===== config.mk =====
export PLATFORM = asap7
export DESIGN_NAME = xy_input_port_flat
export DESIGN_NICKNAME = d
export VERILOG_FILES = /design/src/rtl/xy_input_port_if.sv /design/src/rtl/xy_input_port.sv /design/src/flat_wrapper.sv
export SDC_FILE = /design/constraint.sdc
export NUM_CORES = 1
export LEC_CHECK = 0
export ABC_CLOCK_PERIOD_IN_PS = 322
export CORE_MARGIN = 1
export CORE_UTILIZATION = 62
export CORNER = TC
export DETAILED_ROUTE_END_ITERATION = 12
export DONT_BUFFER_PORTS = 1
export PLACE_DENSITY = 0.82
export SLEW_MARGIN = 20
export SYNTH_ARGS = -nofsm -noshare
export SYNTH_HDL_FRONTEND = slang
export SYNTH_SLANG_ARGS = --single-unit

===== constraint.sdc =====
# times in ps, capacitances in fF
create_clock -name clk -period 322 [get_ports clk]
set_input_delay 0 -clock clk [delete_from_list [all_inputs] [get_ports clk]]
set_output_delay 0 -clock clk [all_outputs]
set_load 10 [all_outputs]

===== src/rtl/xy_input_port_if.sv =====
// Handshake and status bundle between an xy_input_port and its neighbours.
// Latency: none, this is wiring only.
// Backpressure: in_ready gates the input side; out_ready grants the routed output.
interface xy_input_port_if #(
    parameter int WIDTH = 39,
    parameter int DEPTH = 4
);
    localparam int CW = $clog2(DEPTH) + 1;

    logic [WIDTH-1:0] in_data;
    logic             in_valid;
    logic             in_ready;
    logic [WIDTH-1:0] out_data;
    logic [4:0]       out_valid;
    logic [4:0]       out_ready;
    logic             drop_pulse;
    logic [7:0]       drop_cnt;
    logic [CW-1:0]    occupancy;

    // port view taken by the input port block itself
    modport slave (
        input  in_data, in_valid, out_ready,
        output in_ready, out_data, out_valid, drop_pulse, drop_cnt, occupancy
    );

    // view taken by whatever feeds the port and consumes its routed output
    modport master (
        output in_data, in_valid, out_ready,
        input  in_ready, out_data, out_valid, drop_pulse, drop_cnt, occupancy
    );
endinterface


===== src/rtl/xy_input_port.sv =====
// Buffered mesh-router input port: FIFO, then a registered Y-first/X-second route stage.
// Latency: a packet pushed into an empty port is presented one edge later.
// Backpressure: in_ready drops when the FIFO is full; a held packet waits for its out_ready bit.

// Generic circular-buffer FIFO with a combinational head read.
// Latency: a pushed word is visible at the head after the push edge.
// Backpressure: the caller must not push when full or pop when empty.
module xy_fifo #(
    parameter int WIDTH = 39,
    parameter int DEPTH = 4
) (
    input  logic                       clk,
    input  logic                       rst,
    input  logic                       push,
    input  logic [WIDTH-1:0]           wr_dat,
    input  logic                       pop,
    output logic [WIDTH-1:0]           rd_dat,
    output logic [$clog2(DEPTH):0]     count
);
    localparam int PW = $clog2(DEPTH);

    logic [WIDTH-1:0] mem [DEPTH];
    logic [PW-1:0]    wr_ptr;
    logic [PW-1:0]    rd_ptr;

    assign rd_dat = mem[rd_ptr];

    // storage array; contents are don't-care until written
    always_ff @(posedge clk) begin
        if (push) begin
            mem[wr_ptr] <= wr_dat;
        end
    end

    // pointers wrap naturally since DEPTH is a power of two
    always_ff @(posedge clk or posedge rst) begin
        if (rst) begin
            wr_ptr <= '0;
            rd_ptr <= '0;
            count  <= '0;
        end else begin
            if (push) wr_ptr <= wr_ptr + 1'b1;
            if (pop)  rd_ptr <= rd_ptr + 1'b1;
            case ({push, pop})
                2'b10:   count <= count + 1'b1;
                2'b01:   count <= count - 1'b1;
                default: count <= count;
            endcase
        end
    end
endmodule

module xy_input_port #(
    parameter int WIDTH   = 39,
    parameter int AW      = 4,
    parameter int X_LSB   = 33,
    parameter int Y_LSB   = 29,
    parameter int X_LOCAL = 1,
    parameter int Y_LOCAL = 1,
    parameter int IN_DIR  = 0,
    parameter int DEPTH   = 4
) (
    input  logic             clk,
    input  logic             rst,
    xy_input_port_if.slave   bus
);
    localparam int CW = $clog2(DEPTH) + 1;
    localparam logic [CW-1:0] FULL = CW'(DEPTH);

    typedef enum logic {EMPTY = 1'b0, HOLD = 1'b1} st_t;

    st_t              state;
    st_t              state_nxt;
    logic [WIDTH-1:0] head;
    logic [CW-1:0]    count;
    logic             push;
    logic             load;
    logic             xfer;
    logic             fifo_ne;
    logic [2:0]       dir;
    logic [4:0]       dir_oh;
    logic             dir_drop;
    logic [WIDTH-1:0] rt_data;
    logic [4:0]       rt_oh;
    logic             rt_drop;
    logic [7:0]       drop_cnt;
    logic [AW-1:0]    dst_x;
    logic [AW-1:0]    dst_y;

    // ready depends only on stored fill level, never on out_ready
    assign bus.in_ready  = ~rst & (count != FULL);
    assign push          = bus.in_valid & bus.in_ready;
    assign fifo_ne       = (count != '0);
    assign bus.occupancy = count;
    assign bus.out_data  = rt_data;
    assign bus.drop_cnt  = drop_cnt;

    xy_fifo #(.WIDTH(WIDTH), .DEPTH(DEPTH)) u_fifo (
        .clk    (clk),
        .rst    (rst),
        .push   (push),
        .wr_dat (bus.in_data),
        .pop    (load),
        .rd_dat (head),
        .count  (count)
    );

    assign dst_x = head[X_LSB +: AW];
    assign dst_y = head[Y_LSB +: AW];

    // Y-first then X routing of the FIFO head; a U-turn back out the arrival port is dropped
    always_comb begin
        dir = 3'd2;
        if (dst_x == AW'(X_LOCAL) && dst_y == AW'(Y_LOCAL)) begin
            dir = 3'd4;
        end else if (dst_y > AW'(Y_LOCAL)) begin
            dir = 3'd1;
        end else if (dst_y < AW'(Y_LOCAL)) begin
            dir = 3'd0;
        end else if (dst_x > AW'(X_LOCAL)) begin
            dir = 3'd3;
        end
        dir_oh   = 5'b00001 << dir;
        dir_drop = (dir == 3'(IN_DIR));
    end

    // route stage state register
    always_ff @(posedge clk or posedge rst) begin
        if (rst) begin
            state <= EMPTY;
        end else begin
            state <= state_nxt;
        end
    end

    // next state: a dropped packet always frees the stage; a granted packet may be replaced at once
    always_comb begin
        state_nxt = state;
        case (state)
            EMPTY: if (fifo_ne) state_nxt = HOLD;
            HOLD: begin
                if (rt_drop) begin
                    state_nxt = EMPTY;
                end else if (xfer) begin
                    state_nxt = fifo_ne ? HOLD : EMPTY;
                end
            end
            default: state_nxt = EMPTY;
        endcase
    end

    // outputs: one-hot request unless the held packet is a drop, plus the FIFO pop
    always_comb begin
        bus.out_valid  = 5'b00000;
        bus.drop_pulse = 1'b0;
        if (state == HOLD) begin
            if (rt_drop) begin
                bus.drop_pulse = 1'b1;
            end else begin
                bus.out_valid = rt_oh;
            end
        end
        xfer = |(bus.out_valid & bus.out_ready);
        load = fifo_ne & ((state == EMPTY) | ((state == HOLD) & ~rt_drop & xfer));
    end

    // route register captures the popped head together with its routing decision
    always_ff @(posedge clk or posedge rst) begin
        if (rst) begin
            rt_data <= '0;
            rt_oh   <= '0;
            rt_drop <= 1'b0;
        end else if (load) begin
            rt_data <= head;
            rt_oh   <= dir_oh;
            rt_drop <= dir_drop;
        end
    end

    // saturating drop counter, bumped as the dropped packet enters the stage
    always_ff @(posedge clk or posedge rst) begin
        if (rst) begin
            drop_cnt <= '0;
        end else if (load && dir_drop && drop_cnt != 8'hFF) begin
            drop_cnt <= drop_cnt + 8'd1;
        end
    end
endmodule


===== src/flat_wrapper.sv =====
// flat-port wrapper written by rule: the top's interface ports become plain ports
module xy_input_port_flat 
#(
    parameter int WIDTH   = 39,
    parameter int AW      = 4,
    parameter int X_LSB   = 33,
    parameter int Y_LSB   = 29,
    parameter int X_LOCAL = 1,
    parameter int Y_LOCAL = 1,
    parameter int IN_DIR  = 0,
    parameter int DEPTH   = 4
)
  (clk, rst, bus_in_data, bus_in_valid, bus_out_ready, bus_in_ready, bus_out_data, bus_out_valid, bus_drop_pulse, bus_drop_cnt, bus_occupancy);
  xy_input_port_if #(.WIDTH(WIDTH), .DEPTH(DEPTH)) bus_i ();
  input  logic clk;
  input  logic rst;
  input wire logic [$bits(bus_i.in_data)-1:0] bus_in_data;
  input wire logic [$bits(bus_i.in_valid)-1:0] bus_in_valid;
  input wire logic [$bits(bus_i.out_ready)-1:0] bus_out_ready;
  output wire logic [$bits(bus_i.in_ready)-1:0] bus_in_ready;
  output wire logic [$bits(bus_i.out_data)-1:0] bus_out_data;
  output wire logic [$bits(bus_i.out_valid)-1:0] bus_out_valid;
  output wire logic [$bits(bus_i.drop_pulse)-1:0] bus_drop_pulse;
  output wire logic [$bits(bus_i.drop_cnt)-1:0] bus_drop_cnt;
  output wire logic [$bits(bus_i.occupancy)-1:0] bus_occupancy;
  assign bus_i.in_data = bus_in_data;
  assign bus_i.in_valid = bus_in_valid;
  assign bus_i.out_ready = bus_out_ready;
  assign bus_in_ready = bus_i.in_ready;
  assign bus_out_data = bus_i.out_data;
  assign bus_out_valid = bus_i.out_valid;
  assign bus_drop_pulse = bus_i.drop_pulse;
  assign bus_drop_cnt = bus_i.drop_cnt;
  assign bus_occupancy = bus_i.occupancy;
  xy_input_port #(.WIDTH(WIDTH), .AW(AW), .X_LSB(X_LSB), .Y_LSB(Y_LSB), .X_LOCAL(X_LOCAL), .Y_LOCAL(Y_LOCAL), .IN_DIR(IN_DIR), .DEPTH(DEPTH)) u_core (.clk(clk), .rst(rst), .bus(bus_i));
endmodule

After elaboration in Yosys (flattened, before gate mapping)
Memories as Yosys holds them, arrays and structs flattened.
Cells that the tools add are included.
{"block": "totals", "inputBits": 47, "ff_bits": 61, "out_inout_bits": 57, "ram_bits": 156, "mem_count": 1}
{"block": "classes", "add_sub_neg": 5, "shift": 1, "eq_ne": 6, "n_reduce_logical": 7, "bitwise": 10, "mux": 15, "order_cmp": 3}
{"name": "u_core.u_fifo.mem", "depth": 4, "word_bits": 39, "read_ports": 1, "rd_ports_with_merged_regs": 0, "wr": 1, "line": "xy_input_port.sv:22", "rtl": "logic [WIDTH-1:0] mem [DEPTH];"}
{"operator": "two-way mux 5 bit", "count": 2}
{"operator": "two-way mux 3 bit", "count": 3}
{"operator": "adder 8 x 1 -> 8 bit, second input constant", "count": 1}
{"operator": "equality test 4 x 1 -> 1 bit, second input constant", "count": 2}
{"operator": "greater-than comparator 4 x 1 -> 1 bit, second input constant", "count": 2}
{"operator": "two-way mux 1 bit", "count": 8}
{"operator": "inequality test 8 bit, second input constant", "count": 1}
{"operator": "case mux 3 bit (2 select lines)", "count": 1}
{"operator": "bitwise AND 1 bit", "count": 5}
{"operator": "bitwise AND 5 bit", "count": 1}
{"operator": "OR reduction 5 bit", "count": 1}
{"operator": "left shift 1 x 3 -> 5 bit, first input constant", "count": 1}
{"operator": "adder 2 x 1 -> 2 bit, second input constant", "count": 2}
{"operator": "less-than comparator 4 x 1 -> 1 bit, second input constant", "count": 1}
{"operator": "adder 3 x 1 -> 3 bit, second input constant", "count": 1}
{"operator": "logical AND 1 bit", "count": 3}
{"operator": "logical NOT 3 bit", "count": 1}
{"operator": "inequality test 3 bit, second input constant", "count": 1}
{"operator": "NOT 1 bit", "count": 3}
{"operator": "nonzero test 3 bit", "count": 1}
{"operator": "subtractor 3 x 1 -> 3 bit, second input constant", "count": 1}
{"operator": "equality test 2 x 1 -> 1 bit, second input constant", "count": 1}
{"operator": "equality test 2 bit, second input constant", "count": 1}
{"operator": "case mux 1 bit (2 select lines)", "count": 1}
{"operator": "2 further kinds", "count": 2}

Depth between registers and ports, before layout
Gate-level depths: netlist (run 1).
{"block": "logic_depth", "word_depth": 9, "mapped_depth": 9, "depth_no_buf": 6}

Cells and area by module
Synthesis (run 1) repeated with hierarchy kept, for this count alone.
{"block": "hier_totals", "cells_unflattened": 1063, "hier_area_um2": 146.106}
{"mod": "xy_fifo", "seq_area_each_um2": 48.143, "area_per_inst_um2": 108.359, "instances": 1, "cells_per_inst": 802}
{"mod": "xy_input_port", "seq_area_each_um2": 20.091, "area_per_inst_um2": 37.748, "instances": 1, "cells_per_inst": 261}

Least setup slack after synthesis (run 1)
Ideal clock, no wire load.
{"block": "synth_path", "path_type": "input to register", "from": "input rst", "to": "memory u_core.u_fifo.mem[0][10]", "t_arrival_ps": 307.6, "setup_slack_ps": -5.1, "stages": 9, "cell_sequence": "INVx2 OA21x2 BUFx4f AND2x4 AND3x1 BUFx3 BUFx6f BUFx6f AO21x1"}
{"block": "synth_between", "elab_chain_cells": 5}
{"item": "start: declaration", "line": "flat_wrapper.sv:16", "rtl": "input logic rst;"}
{"item": "NOT 1 bit", "line": "xy_input_port.sv:91", "rtl": "assign bus.in_ready = ~rst & (count != FULL);"}
{"item": "bitwise AND 1 bit", "line": "xy_input_port.sv:91"}
{"item": "via bus_in_ready", "line": "flat_wrapper.sv:20", "rtl": "output wire logic [$bits(bus_i.in_ready)-1:0] bus_in_ready;"}
{"item": "bitwise AND 1 bit", "line": "xy_input_port.sv:92", "rtl": "assign push = bus.in_valid & bus.in_ready;"}
{"item": "two-way mux 1 bit", "line": "xy_input_port.sv:30", "rtl": "if (push) begin"}
{"item": "two-way mux 1 bit (implied by the code)", "line": "xy_input_port.sv:31", "rtl": "mem[wr_ptr] <= wr_dat;"}
{"item": "end: declaration", "line": "xy_input_port.sv:22"}
The timed path passes the listed nets, and every way through them passes these cells.

Worst setup path in the final report (run 1)
{"block": "layout_path", "from": "register u_core.u_fifo.rd_ptr[0]", "to": "register u_core.rt_oh[2]"}
{"block": "layout_between", "elab_chain_cells": 7, "elab_cells_between_ends": 12, "classes_between": "order compare: 3; eq/ne: 2; shift: 1; mux: 4; reduce/logical: 1; memory: 1"}
{"item": "start: declaration", "line": "xy_input_port.sv:24", "rtl": "logic [PW-1:0] rd_ptr;"}
{"item": "start signal: assignment", "line": "xy_input_port.sv:43", "rtl": "if (pop) rd_ptr <= rd_ptr + 1'b1;"}
{"item": "memory read (4 x 39 bit) *"}
{"item": "greater-than comparator 4 x 1 -> 1 bit", "line": "xy_input_port.sv:120", "rtl": "end else if (dst_x > AW'(X_LOCAL)) begin"}
{"item": "two-way mux 1 bit", "line": "xy_input_port.sv:120"}
{"item": "two-way mux 3 bit", "line": "xy_input_port.sv:118", "rtl": "end else if (dst_y < AW'(Y_LOCAL)) begin"}
{"item": "two-way mux 3 bit", "line": "xy_input_port.sv:116", "rtl": "end else if (dst_y > AW'(Y_LOCAL)) begin"}
{"item": "two-way mux 3 bit *", "line": "xy_input_port.sv:114", "rtl": "if (dst_x == AW'(X_LOCAL) && dst_y == AW'(Y_LOCAL)) begin"}
{"item": "left shift 1 x 3 -> 5 bit *", "line": "xy_input_port.sv:123", "rtl": "dir_oh = 5'b00001 << dir;"}
{"item": "end signal: assignment", "line": "xy_input_port.sv:175", "rtl": "rt_oh <= dir_oh;"}
{"item": "end: declaration", "line": "xy_input_port.sv:84", "rtl": "logic [4:0] rt_oh;"}
Mark *: on every way between the ends. The rest lies on a longest branch, timed or not.
A chain may end at the register's enable or synchronous reset.

==> impl_metrics.yaml, run 1 <==
sta:
  slew_headroom_pct: 38.24
  fin_skew_ps: 7.510
  max_freq_mhz: 3156
  fin_setup_tns_ps: 0
  rsz0062_at_grt: "false"
  setup_violations: 0
  fin_crit_sh_pct: 98.40
  finalHoldViolations: 0
  period_minus_slack_ps: 316.8
  holdWs_ps: 2.470
  tightest_slew_ps: 197.6
  slew_viol_final: 0
setup_path:
  path_common_cell: "BUFx6f"
  worstRegToRegCells: 7
  critical_path.top_delay_family: "simple AND/OR/NAND/NOR gates"
  reg2reg_from: "u_core.u_fifo.rd_ptr[0]"
  critical-path-max-stage-delay_ps: 64
  critPathKind: "reg2reg"
  startpoint_type: "register"
  crit_arrival_ps: 393
  cp_slowest_cell: "DFFASRHQNx1"
  timing.rr.end: "u_core.rt_oh[2]"
  critPathBufInv: 2
  required_ps: 398
  crit_chain: "BUFx6f > BUFx6f > OA211x2 > AO21x1 > OR3x1 > OR4x1 > OAI22x1"
  path_max_fanout: 25
  cp-end-kind: "register"
  r2r_slack_ps: 5
clocking:
  cts.sinks: 216
  h-tree-depth: 1
  numCtsBuffers: 26
  insertion_delay_ps: 97
  cts-root-buf: "BUFx4"
  tritoncts: "built"
  clk_pin_slew_ps: 16
  cts_buffer_depth: 3
final_layout:
  n_antenna_cell: 0
  area_delta_synth_final_pct: 20.05
  final_core_utilization_pct: 75.74
  nFillCells: 1050
  drive_gt1_share_pct: 33.97
  nNetsFinal: 1379
synth:
  syn_area_um2: 140.7
  yosys-top-cells-area: "DFFHQNx1 32%, DFFASRHQNx1 16%, AO21x1 10%"
  synth-simple-area-share_pct: 21.44
  yosysMostFrequentCell: "AO21x1"
  synth_top_area_cell: "DFFHQNx1"
  synthArstFlopShare_pct: 27.78
  synthCells: 1018
  synth_compound_area_share_pct: 19.63
  synth_fa_ha_area_share_pct: 0
  synth-seq-cells: 216
  synth_seq_area_share_pct: 48.51
  synth_comb_area_leader: "simple AND/OR/NAND/NOR gates"
  synthXorXnorAreaFrac_pct: 1.773
  synth.top_cell.area_share_pct: 32.34
  synth.distinct_cells: 36
  synthFlopType: "DFFHQNx1"
  synth_common_cells: "165 x AO21x1, 160 x NOR2x1, 156 x DFFHQNx1"
  avgSynthCellArea_um2: 0.1382
  ys_warn_count: 1
detailed_routing:
  route.m4.wl_um: 329
  dr.pass1.iters: 4
  vias_per_cell: 6.817
  initialDrtViolationCount: 206
  wl_per_cell_um: 1.915
  num_vias: 9959
  ant_nets: 0
  dr_wl_m3_um: 1402
  drc: 0
  routed_wl_um: 2798
  m2Wirelength_um: 1004
pwr:
  fin_total_pwr_mw: 4.853
  leakagePower_nw: 126.3
  cellPowerDensity_mw_per_mm2: 28740
  ir_drop_mv: 9.925
min_path:
  hold_path_class: "in2reg"
  min_path_cells: 5
  min_from: "bus_out_ready[2]"
  holdPathEnd: "u_core.rt_oh[4]"
outcome:
  status: "finished clean"
place:
  hpwl_um: 1569
  gp_congestion: 0.5306
  portBuffers: 0
floorplanning:
  core_um2: 222.9
  chipWidth_um: 17.06
  start_util_pct: 63.09
  num_io_pins: 104
  fp-row-count: 55
  die_area_um2: 291.1
  die_h_um: 17.06
global_route:
  grt_pass1_vias: 9166
  track_usage_pct: 11.56
  grt_max_degree: 61
  grt_first_pass_wirelength_um: 4438
  grt_overflow: 0
run:
  cap_violations: 0
==> sequential cells by signal (all words and copies together) (netlist names) <==
signal and cells:
u_core.u_fifo.count 3, u_core.u_fifo.wr_ptr 2, u_core.u_fifo.rd_ptr 2, u_core.rt_drop 1, u_core.bus.drop_cnt 8, u_core.bus.out_data 39
u_core.state 1, u_core.rt_oh 4, u_core.u_fifo.mem 156
==> power breakdown <==
group / switching (mW) / total (mW) / internal (mW)
sequential: 0.298 / 1.83 / 1.53
clock: 0.276 / 0.652 / 0.376
combinational: 1.32 / 2.37 / 1.06
total: 1.89 / 4.85 / 2.96
==> worst register-to-register path: cells and delay by family (launching register included) <==
family / cells / stage delay, ps
flip-flops: 1 / 64
AO/OA/AOI/OAI: 3 / 80
AND/OR/NAND/NOR: 2 / 80
buffers and inverters: 2 / 72
==> routing by layer <==
| layer | share of wire [%] | track usage, % |
|---|---|---|
| M4 | 12 | 3.068 |
| M3 | 50 | 24.50 |
| M6 | 0 | 0 |
| M7 | 0 | 0 |
| M5 | 2.2 | 2.001 |
| M2 | 36 | 26.63 |
==> final cells by class <==
cell class / instances / area [µm²] / area share (%)
Clock buffer: 47 / 6.634 / 3.929
Tie cell: 61 / 2.668 / 1.580
Multi-Input combinational cell: 623 / 60.32 / 35.72
Inverter: 103 / 4.578 / 2.711
Timing Repair Buffer: 301 / 23.21 / 13.75
Tap cell: 110 / 3.208 / 1.900
Sequential cell: 216 / 68.23 / 40.41
==> timing repair <==
action | 4_1_cts | 5_1_grt
endpoints found under the hold margin | 269 | 124
setup endpoints to repair | 0 | 9
hold buffers | 241 | 25
setup buffers | 0 | 1
gates resized for setup | 0 | 3
==> how the worst max path moves through the flow <==
stage          depth (start not counted)  slack [ps]               startpoint                     end
3_5_place_dp                           7         0.4  u_core.u_fifo.rd_ptr[0]         u_core.rt_oh[2]
6_report                               7           5  u_core.u_fifo.rd_ptr[0]         u_core.rt_oh[2]
3_3_place_gp                           7           3  u_core.u_fifo.rd_ptr[0]         u_core.rt_oh[2]
4_1_cts                                8           2  u_core.u_fifo.rd_ptr[0]  u_core.bus.drop_cnt[7]
2_1_floorplan                          7           5             u_core.state  u_core.bus.drop_cnt[4]
5_1_grt                                8           4  u_core.u_fifo.rd_ptr[0]  u_core.bus.drop_cnt[7]
==> kinds of logic (layout without fill, tap and decap cells) <==
family | count (synthesis) | after routing
xor+xnor | 15 | 15
buf+inv | 177 | 451
compound gates | 274 | 274
flops | 216 | 216
simple gates | 334 | 334
other cells | 2 | 61
==> metrics by stage <==
| stage | cell area (µm²) | setup slack, ps | cells |
|---|---|---|---|
| 5_1_grt | 168.9 | 4.458 | 1461 |
| 2_1_floorplan | 143.2 | 5.153 | 1077 |
| 4_1_cts | 166.8 | 2.309 | 1435 |
| 3_3_place_gp | 142.6 | 3.312 | 1147 |
| 3_5_place_dp | 142.6 | 0.4302 | 1147 |
| 6_report | 168.9 | 5.164 | 1461 |
==> cells in the final DEF (no fill, tap or decap), types with 3 or more instances in the layout <==
cell / instances
OR2x2: 8
AND2x2: 21
OA211x2: 35
BUFx3: 23
XNOR2x1: 6
BUFx4: 3
OA21x2: 26
NAND2x1: 76
TIEHIx1: 60
AND3x1: 11
XNOR2x2: 9
AO21x1: 165
AO221x1: 18
INVx2: 3
DFFASRHQNx1: 60
BUFx6f: 11
AND4x1: 26
DFFHQNx1: 156
NOR2x1: 159
BUFx4f: 4
BUFx8: 24
AOI21x1: 19
OR3x1: 23
BUFx2: 280
INVx1: 99
OR4x1: 4
OAI21x1: 4
No activity file was read; power rests on OpenSTA's default activity.
==> run 2, diff against run 1 <==
--- a/config.mk
+++ b/config.mk
@@ -12,6 +12,7 @@
 export DETAILED_ROUTE_END_ITERATION = 12
 export DONT_BUFFER_PORTS = 1
 export PLACE_DENSITY = 0.82
+export RECOVER_POWER = 50
 export SLEW_MARGIN = 20
 export SYNTH_ARGS = -nofsm -noshare
 export SYNTH_HDL_FRONTEND = slang
==> impl_metrics.yaml, run 2 (synthesized netlist as in run 1, its figures left out) <==
outcome:
  status: "finished clean"
sta:
  fin_skew_ps: 7.490
  finalHoldViolations: 0
  fin_setup_tns_ps: 0
  tightest_slew_ps: 284.7
  slew_viol_final: 0
  slew_headroom_pct: 11.02
  fin_crit_sh_pct: 98.40
  period_minus_slack_ps: 316.8
  rsz0062_at_grt: "false"
  max_freq_mhz: 3156
  holdWs_ps: 1.922
  setup_slack_ps: 5.165
  setup_violations: 0
setup_path:
  crit_arrival_ps: 393
  startpoint_type: "register"
  required_ps: 398
  worstRegToRegCells: 7
  critPathKind: "reg2reg"
  path_max_fanout: 25
  cp-end-kind: "register"
final_layout:
  multi_input_area_um2: 60.32
  stdcell_area_um2: 168.7
  final_cell_mix: "289 x BUFx2, 165 x AO21x1, 159 x NOR2x1"
  final_common_cell: "BUFx2"
  n_antenna_cell: 0
  drive_gt1_share_pct: 33.90
  regMostFlops: "u_core.u_fifo.mem"
  nFillCells: 1055
  nNetsFinal: 1379
  regArea_um2: 68.23
  largest_register_ffs: 156
  area_delta_synth_final_pct: 19.93
place:
  dpl_worst_slack_ps: 0.4302
  place_area_um2: 142.6
  portBuffers: 0
  gp_congestion: 0.5306
  hpwl_um: 1569
floorplanning:
  chipWidth_um: 17.06
  start_util_pct: 63.09
  fp-row-count: 55
  core_um2: 222.9
  die_area_um2: 291.1
  die_h_um: 17.06
  num_io_pins: 104
pwr:
  cellPowerDensity_mw_per_mm2: 28730
  p_comb_share_pct: 48.9
  switching_power_mw: 1.889
  switching_share_pct: 38.98
  fin_total_pwr_mw: 4.847
  clkPwrFrac_pct: 13.4
  ir_drop_mv: 9.888
  power.internal_mw: 2.957
  seqPwrFrac_pct: 37.7
  leakagePower_nw: 125.9
clocking:
  h-tree-depth: 1
  insertion_delay_ps: 97
  cts_buffer_depth: 3
  clk_pin_slew_ps: 16
  cts-root-buf: "BUFx4"
  numCtsBuffers: 26
  tritoncts: "built"
  cts.sinks: 216
detailed_routing:
  num_vias: 9959
  dr.pass1.iters: 4
  drc: 0
  initialDrtViolationCount: 206
  routed_wl_um: 2797
  wl_per_cell_um: 1.914
  ant_nets: 0
  vias_per_cell: 6.817
min_path:
  min_path_cells: 5
  hold_path_class: "in2reg"
global_route:
  grt_max_degree: 61
  grt_pass1_vias: 9166
  grt_overflow: 0
  track_usage_pct: 11.56
  grt_first_pass_wirelength_um: 4438
run:
  cap_violations: 0
## run 2: critical path: stages (launching register included)
cell and delay, ps:
DFFASRHQNx1 64, BUFx6f 33, BUFx6f 32, OA211x2 33
AO21x1 28, OR3x1 33, OR4x1 47, OAI22x1 18
## run 2: cell type report
cell class | count | area share (%)
sequential | 216 | 40.45
multi-input combinational | 623 | 35.76
timing repair buffer | 301 | 13.68
clock buffer | 47 | 3.933
inverter | 103 | 2.697
tap | 110 | 1.901
tie | 61 | 1.582
## run 2: path summary, 6_finish.rpt
kind                                         start                       to  slack (ps)
min reg2reg                        u_core.rt_oh[4]          u_core.rt_oh[4]          57
max in group asynchronous                      rst  u_core.bus.out_data[27]         210
max                        u_core.u_fifo.rd_ptr[0]          u_core.rt_oh[2]           5
min                               bus_out_ready[2]          u_core.rt_oh[4]           2
min in group asynchronous                      rst  u_core.bus.out_data[20]          48
max reg2reg                u_core.u_fifo.rd_ptr[0]          u_core.rt_oh[2]           5
## run 2: metal layers
metal  global-route usage (%)  routed length [µm]
M2                      26.63                1004
M4                      3.068                 329
M6                          0                   0
M7                          0                   0
M3                      24.50                1401
M5                      2.001                  62
## run 2: through the flow
stage | cells | util, %
floorplan | 1077 | -
global placement | 1147 | 63.98
detailed placement | 1147 | 63.98
CTS | 1435 | 74.83
global route | 1461 | 75.67
finish | 1461 | 75.67
## run 2: power groups by stage
stage / Clock [mW] / Sequential, mW / Combinational (mW)
2_1_floorplan: 0 / 1.82 / 2.12
3_3_place_gp: 0 / 1.84 / 2.21
3_5_place_dp: 0 / 1.85 / 2.24
4_1_cts: 0.653 / 1.82 / 2.32
5_1_grt: 0.679 / 1.85 / 2.46
6_report: 0.652 / 1.83 / 2.37
## run 2: repair_timing
action | 4_1_cts | 5_1_grt
hold buffers | 241 | 25
setup buffers | 0 | 1
setup endpoints to repair | 0 | 9
endpoints found under the hold margin | 269 | 124
gates resized for setup | 0 | 3
==> run 3, diff against run 2 <==
--- a/config.mk
+++ b/config.mk
@@ -5,13 +5,13 @@
 export SDC_FILE = /design/constraint.sdc
 export NUM_CORES = 1
 export LEC_CHECK = 0
-export ABC_CLOCK_PERIOD_IN_PS = 322
+export ABC_CLOCK_PERIOD_IN_PS = 260
 export CORE_MARGIN = 1
-export CORE_UTILIZATION = 62
+export CORE_UTILIZATION = 57
 export CORNER = TC
 export DETAILED_ROUTE_END_ITERATION = 12
 export DONT_BUFFER_PORTS = 1
-export PLACE_DENSITY = 0.82
+export PLACE_DENSITY = 0.8
 export RECOVER_POWER = 50
 export SLEW_MARGIN = 20
 export SYNTH_ARGS = -nofsm -noshare
==> constraint.sdc (replaced) <==
# times in ps, capacitances in fF
create_clock -name clk -period 260 [get_ports clk]
set_input_delay 0 -clock clk [delete_from_list [all_inputs] [get_ports clk]]
set_output_delay 0 -clock clk [all_outputs]
set_load 10 [all_outputs]
==> impl_metrics.yaml, run 3 (synthesized netlist as in run 1, its figures left out) <==
global_route:
  track_usage_pct: 12.94
  grt_max_degree: 64
  grt_first_pass_wirelength_um: 5356
  grt_pass1_vias: 10254
  grt_overflow: 0
setup_path:
  required_ps: 337
  startpoint_type: "register"
  critPathKind: "reg2reg"
  crit_arrival_ps: 388
  cp-end-kind: "register"
  path_max_fanout: 17
final_layout:
  drive_gt1_share_pct: 48.39
  largest_register_ffs: 156
  final_common_cell: "BUFx2"
  n_antenna_cell: 0
  nNetsFinal: 1518
  final_cell_mix: "261 x BUFx2, 163 x AO21x1, 156 x DFFHQNx1"
  regMostFlops: "u_core.u_fifo.mem"
  stdcell_area_um2: 199.0
  area_delta_synth_final_pct: 41.51
clocking:
  cts_buffer_depth: 3
  insertion_delay_ps: 101
  numCtsBuffers: 26
  clk_pin_slew_ps: 16
  h-tree-depth: 1
  cts-root-buf: "BUFx4"
  cts.sinks: 216
  tritoncts: "built"
place:
  gp_congestion: 0.5348
  portBuffers: 0
  dpl_worst_slack_ps: -51.88
  hpwl_um: 1716
  place_area_um2: 153.2
pwr:
  cellPowerDensity_mw_per_mm2: 35460
  leakagePower_nw: 182.6
  fin_total_pwr_mw: 7.058
  switching_power_mw: 2.770
  power.internal_mw: 4.288
  seqPwrFrac_pct: 33.5
  p_comb_share_pct: 55.0
  switching_share_pct: 39.24
  ir_drop_mv: 17.37
  clkPwrFrac_pct: 11.5
floorplanning:
  start_util_pct: 58.36
  die_area_um2: 313.6
  die_h_um: 17.71
  chipWidth_um: 17.71
  core_um2: 241.0
  fp-row-count: 57
  num_io_pins: 104
sta:
  fin_skew_ps: 9.685
  setup_violations: 206
  tightest_slew_ps: 286.9
  max_freq_mhz: 3212
  slew_headroom_pct: 10.35
  period_minus_slack_ps: 311.3
  slew_viol_final: 0
  rsz0062_at_grt: "true"
  setup_slack_ps: -51.31
  holdWs_ps: 7.198
  fin_crit_sh_pct: 119.7
  finalHoldViolations: 0
detailed_routing:
  drc: 0
  routed_wl_um: 4041
  dr.pass1.iters: 6
  vias_per_cell: 7.310
  initialDrtViolationCount: 226
  ant_nets: 0
  wl_per_cell_um: 2.519
  num_vias: 11725
run:
  cap_violations: 0
min_path:
  hold_path_class: "in2reg"
outcome:
  violations: "setup timing"
  status: "finished, violations left"
run 3: cell count changes in the layout (fill, tap and decap cells not counted), moves of 22 or more:
cell,delta
BUFx6f,+22
NOR2x1,-111
BUFx3,+82
BUFx12f,+42
NOR2x2,+112
BUFx2,-28
run 3: timing repair:
action	4_1_cts	5_1_grt
pin swaps	13	26
endpoints found under the setup margin	216	217
gates cloned	23	17
hold buffers	247	1
gates resized for setup	111	144
setup buffers	16	32
hold endpoints to repair	256	1
run 3: per-layer routing:
layer  vias to the layer above  GRT usage, %  routed length [µm]  share of wire, %
M1                        4178             -                   -                 -
M7                           -             0                   0                 0
M6                           0             0                   0                 0
M5                           0         2.403                 109               2.7
M2                        6377         29.93                1240                31
M3                        1053         27.83                2141                53
M4                         117         2.670                 551                14
run 3: worst max-delay path, stage by stage (launching register included):
cell and delay (ps):
DFFASRHQNx1 65, BUFx6f 29, BUFx12f 23, NAND2x1 10, OA211x2 37, AO21x1 26
OR3x1 34, OR4x1 44, OAI22x1 18
run 3: layout make-up:
type                    instances  area, µm²
flip-flops and latches        216      68.23
clock buffers                  47      6.561
fillers                       807      41.98
inverters                     103      4.564
well taps                     114      3.324
repair buffers                437      45.36
multi-input cells             626      68.32
tie cells                      61      2.668
run 3: final timing paths:
check                                   startpoint                       to  slack, ps  cells past startpoint
max                        u_core.u_fifo.rd_ptr[0]          u_core.rt_oh[2]        -51                      8
min                               bus_out_ready[2]  u_core.bus.out_data[29]          7                      6
max reg2reg                u_core.u_fifo.rd_ptr[0]          u_core.rt_oh[2]        -51                      8
min reg2reg                u_core.bus.out_data[29]  u_core.bus.out_data[29]         62                      1
max in group asynchronous                      rst  u_core.bus.out_data[38]        156                      6
min in group asynchronous                      rst  u_core.bus.out_data[24]         38                      6
run 3: metrics by stage:
stage          std cells  utilization, %  TNS [ps]
4_1_cts             1567           78.24     -1304
3_3_place_gp        1234           63.57     -1973
2_1_floorplan       1077               -     -6911
3_5_place_dp        1234           63.57     -2050
6_report            1604           82.58     -3743
5_1_grt             1604           82.58     -4769
run 3: power by group through the flow:
stage               Clock [mW]  Sequential, mW  Combinational (mW)
CTS                      0.798            2.29                3.54
global route             0.836            2.38                3.99
detailed placement           0            2.30                3.11
floorplan                    0            2.28                2.78
global placement             0            2.30                3.08
finish                   0.811            2.36                3.88
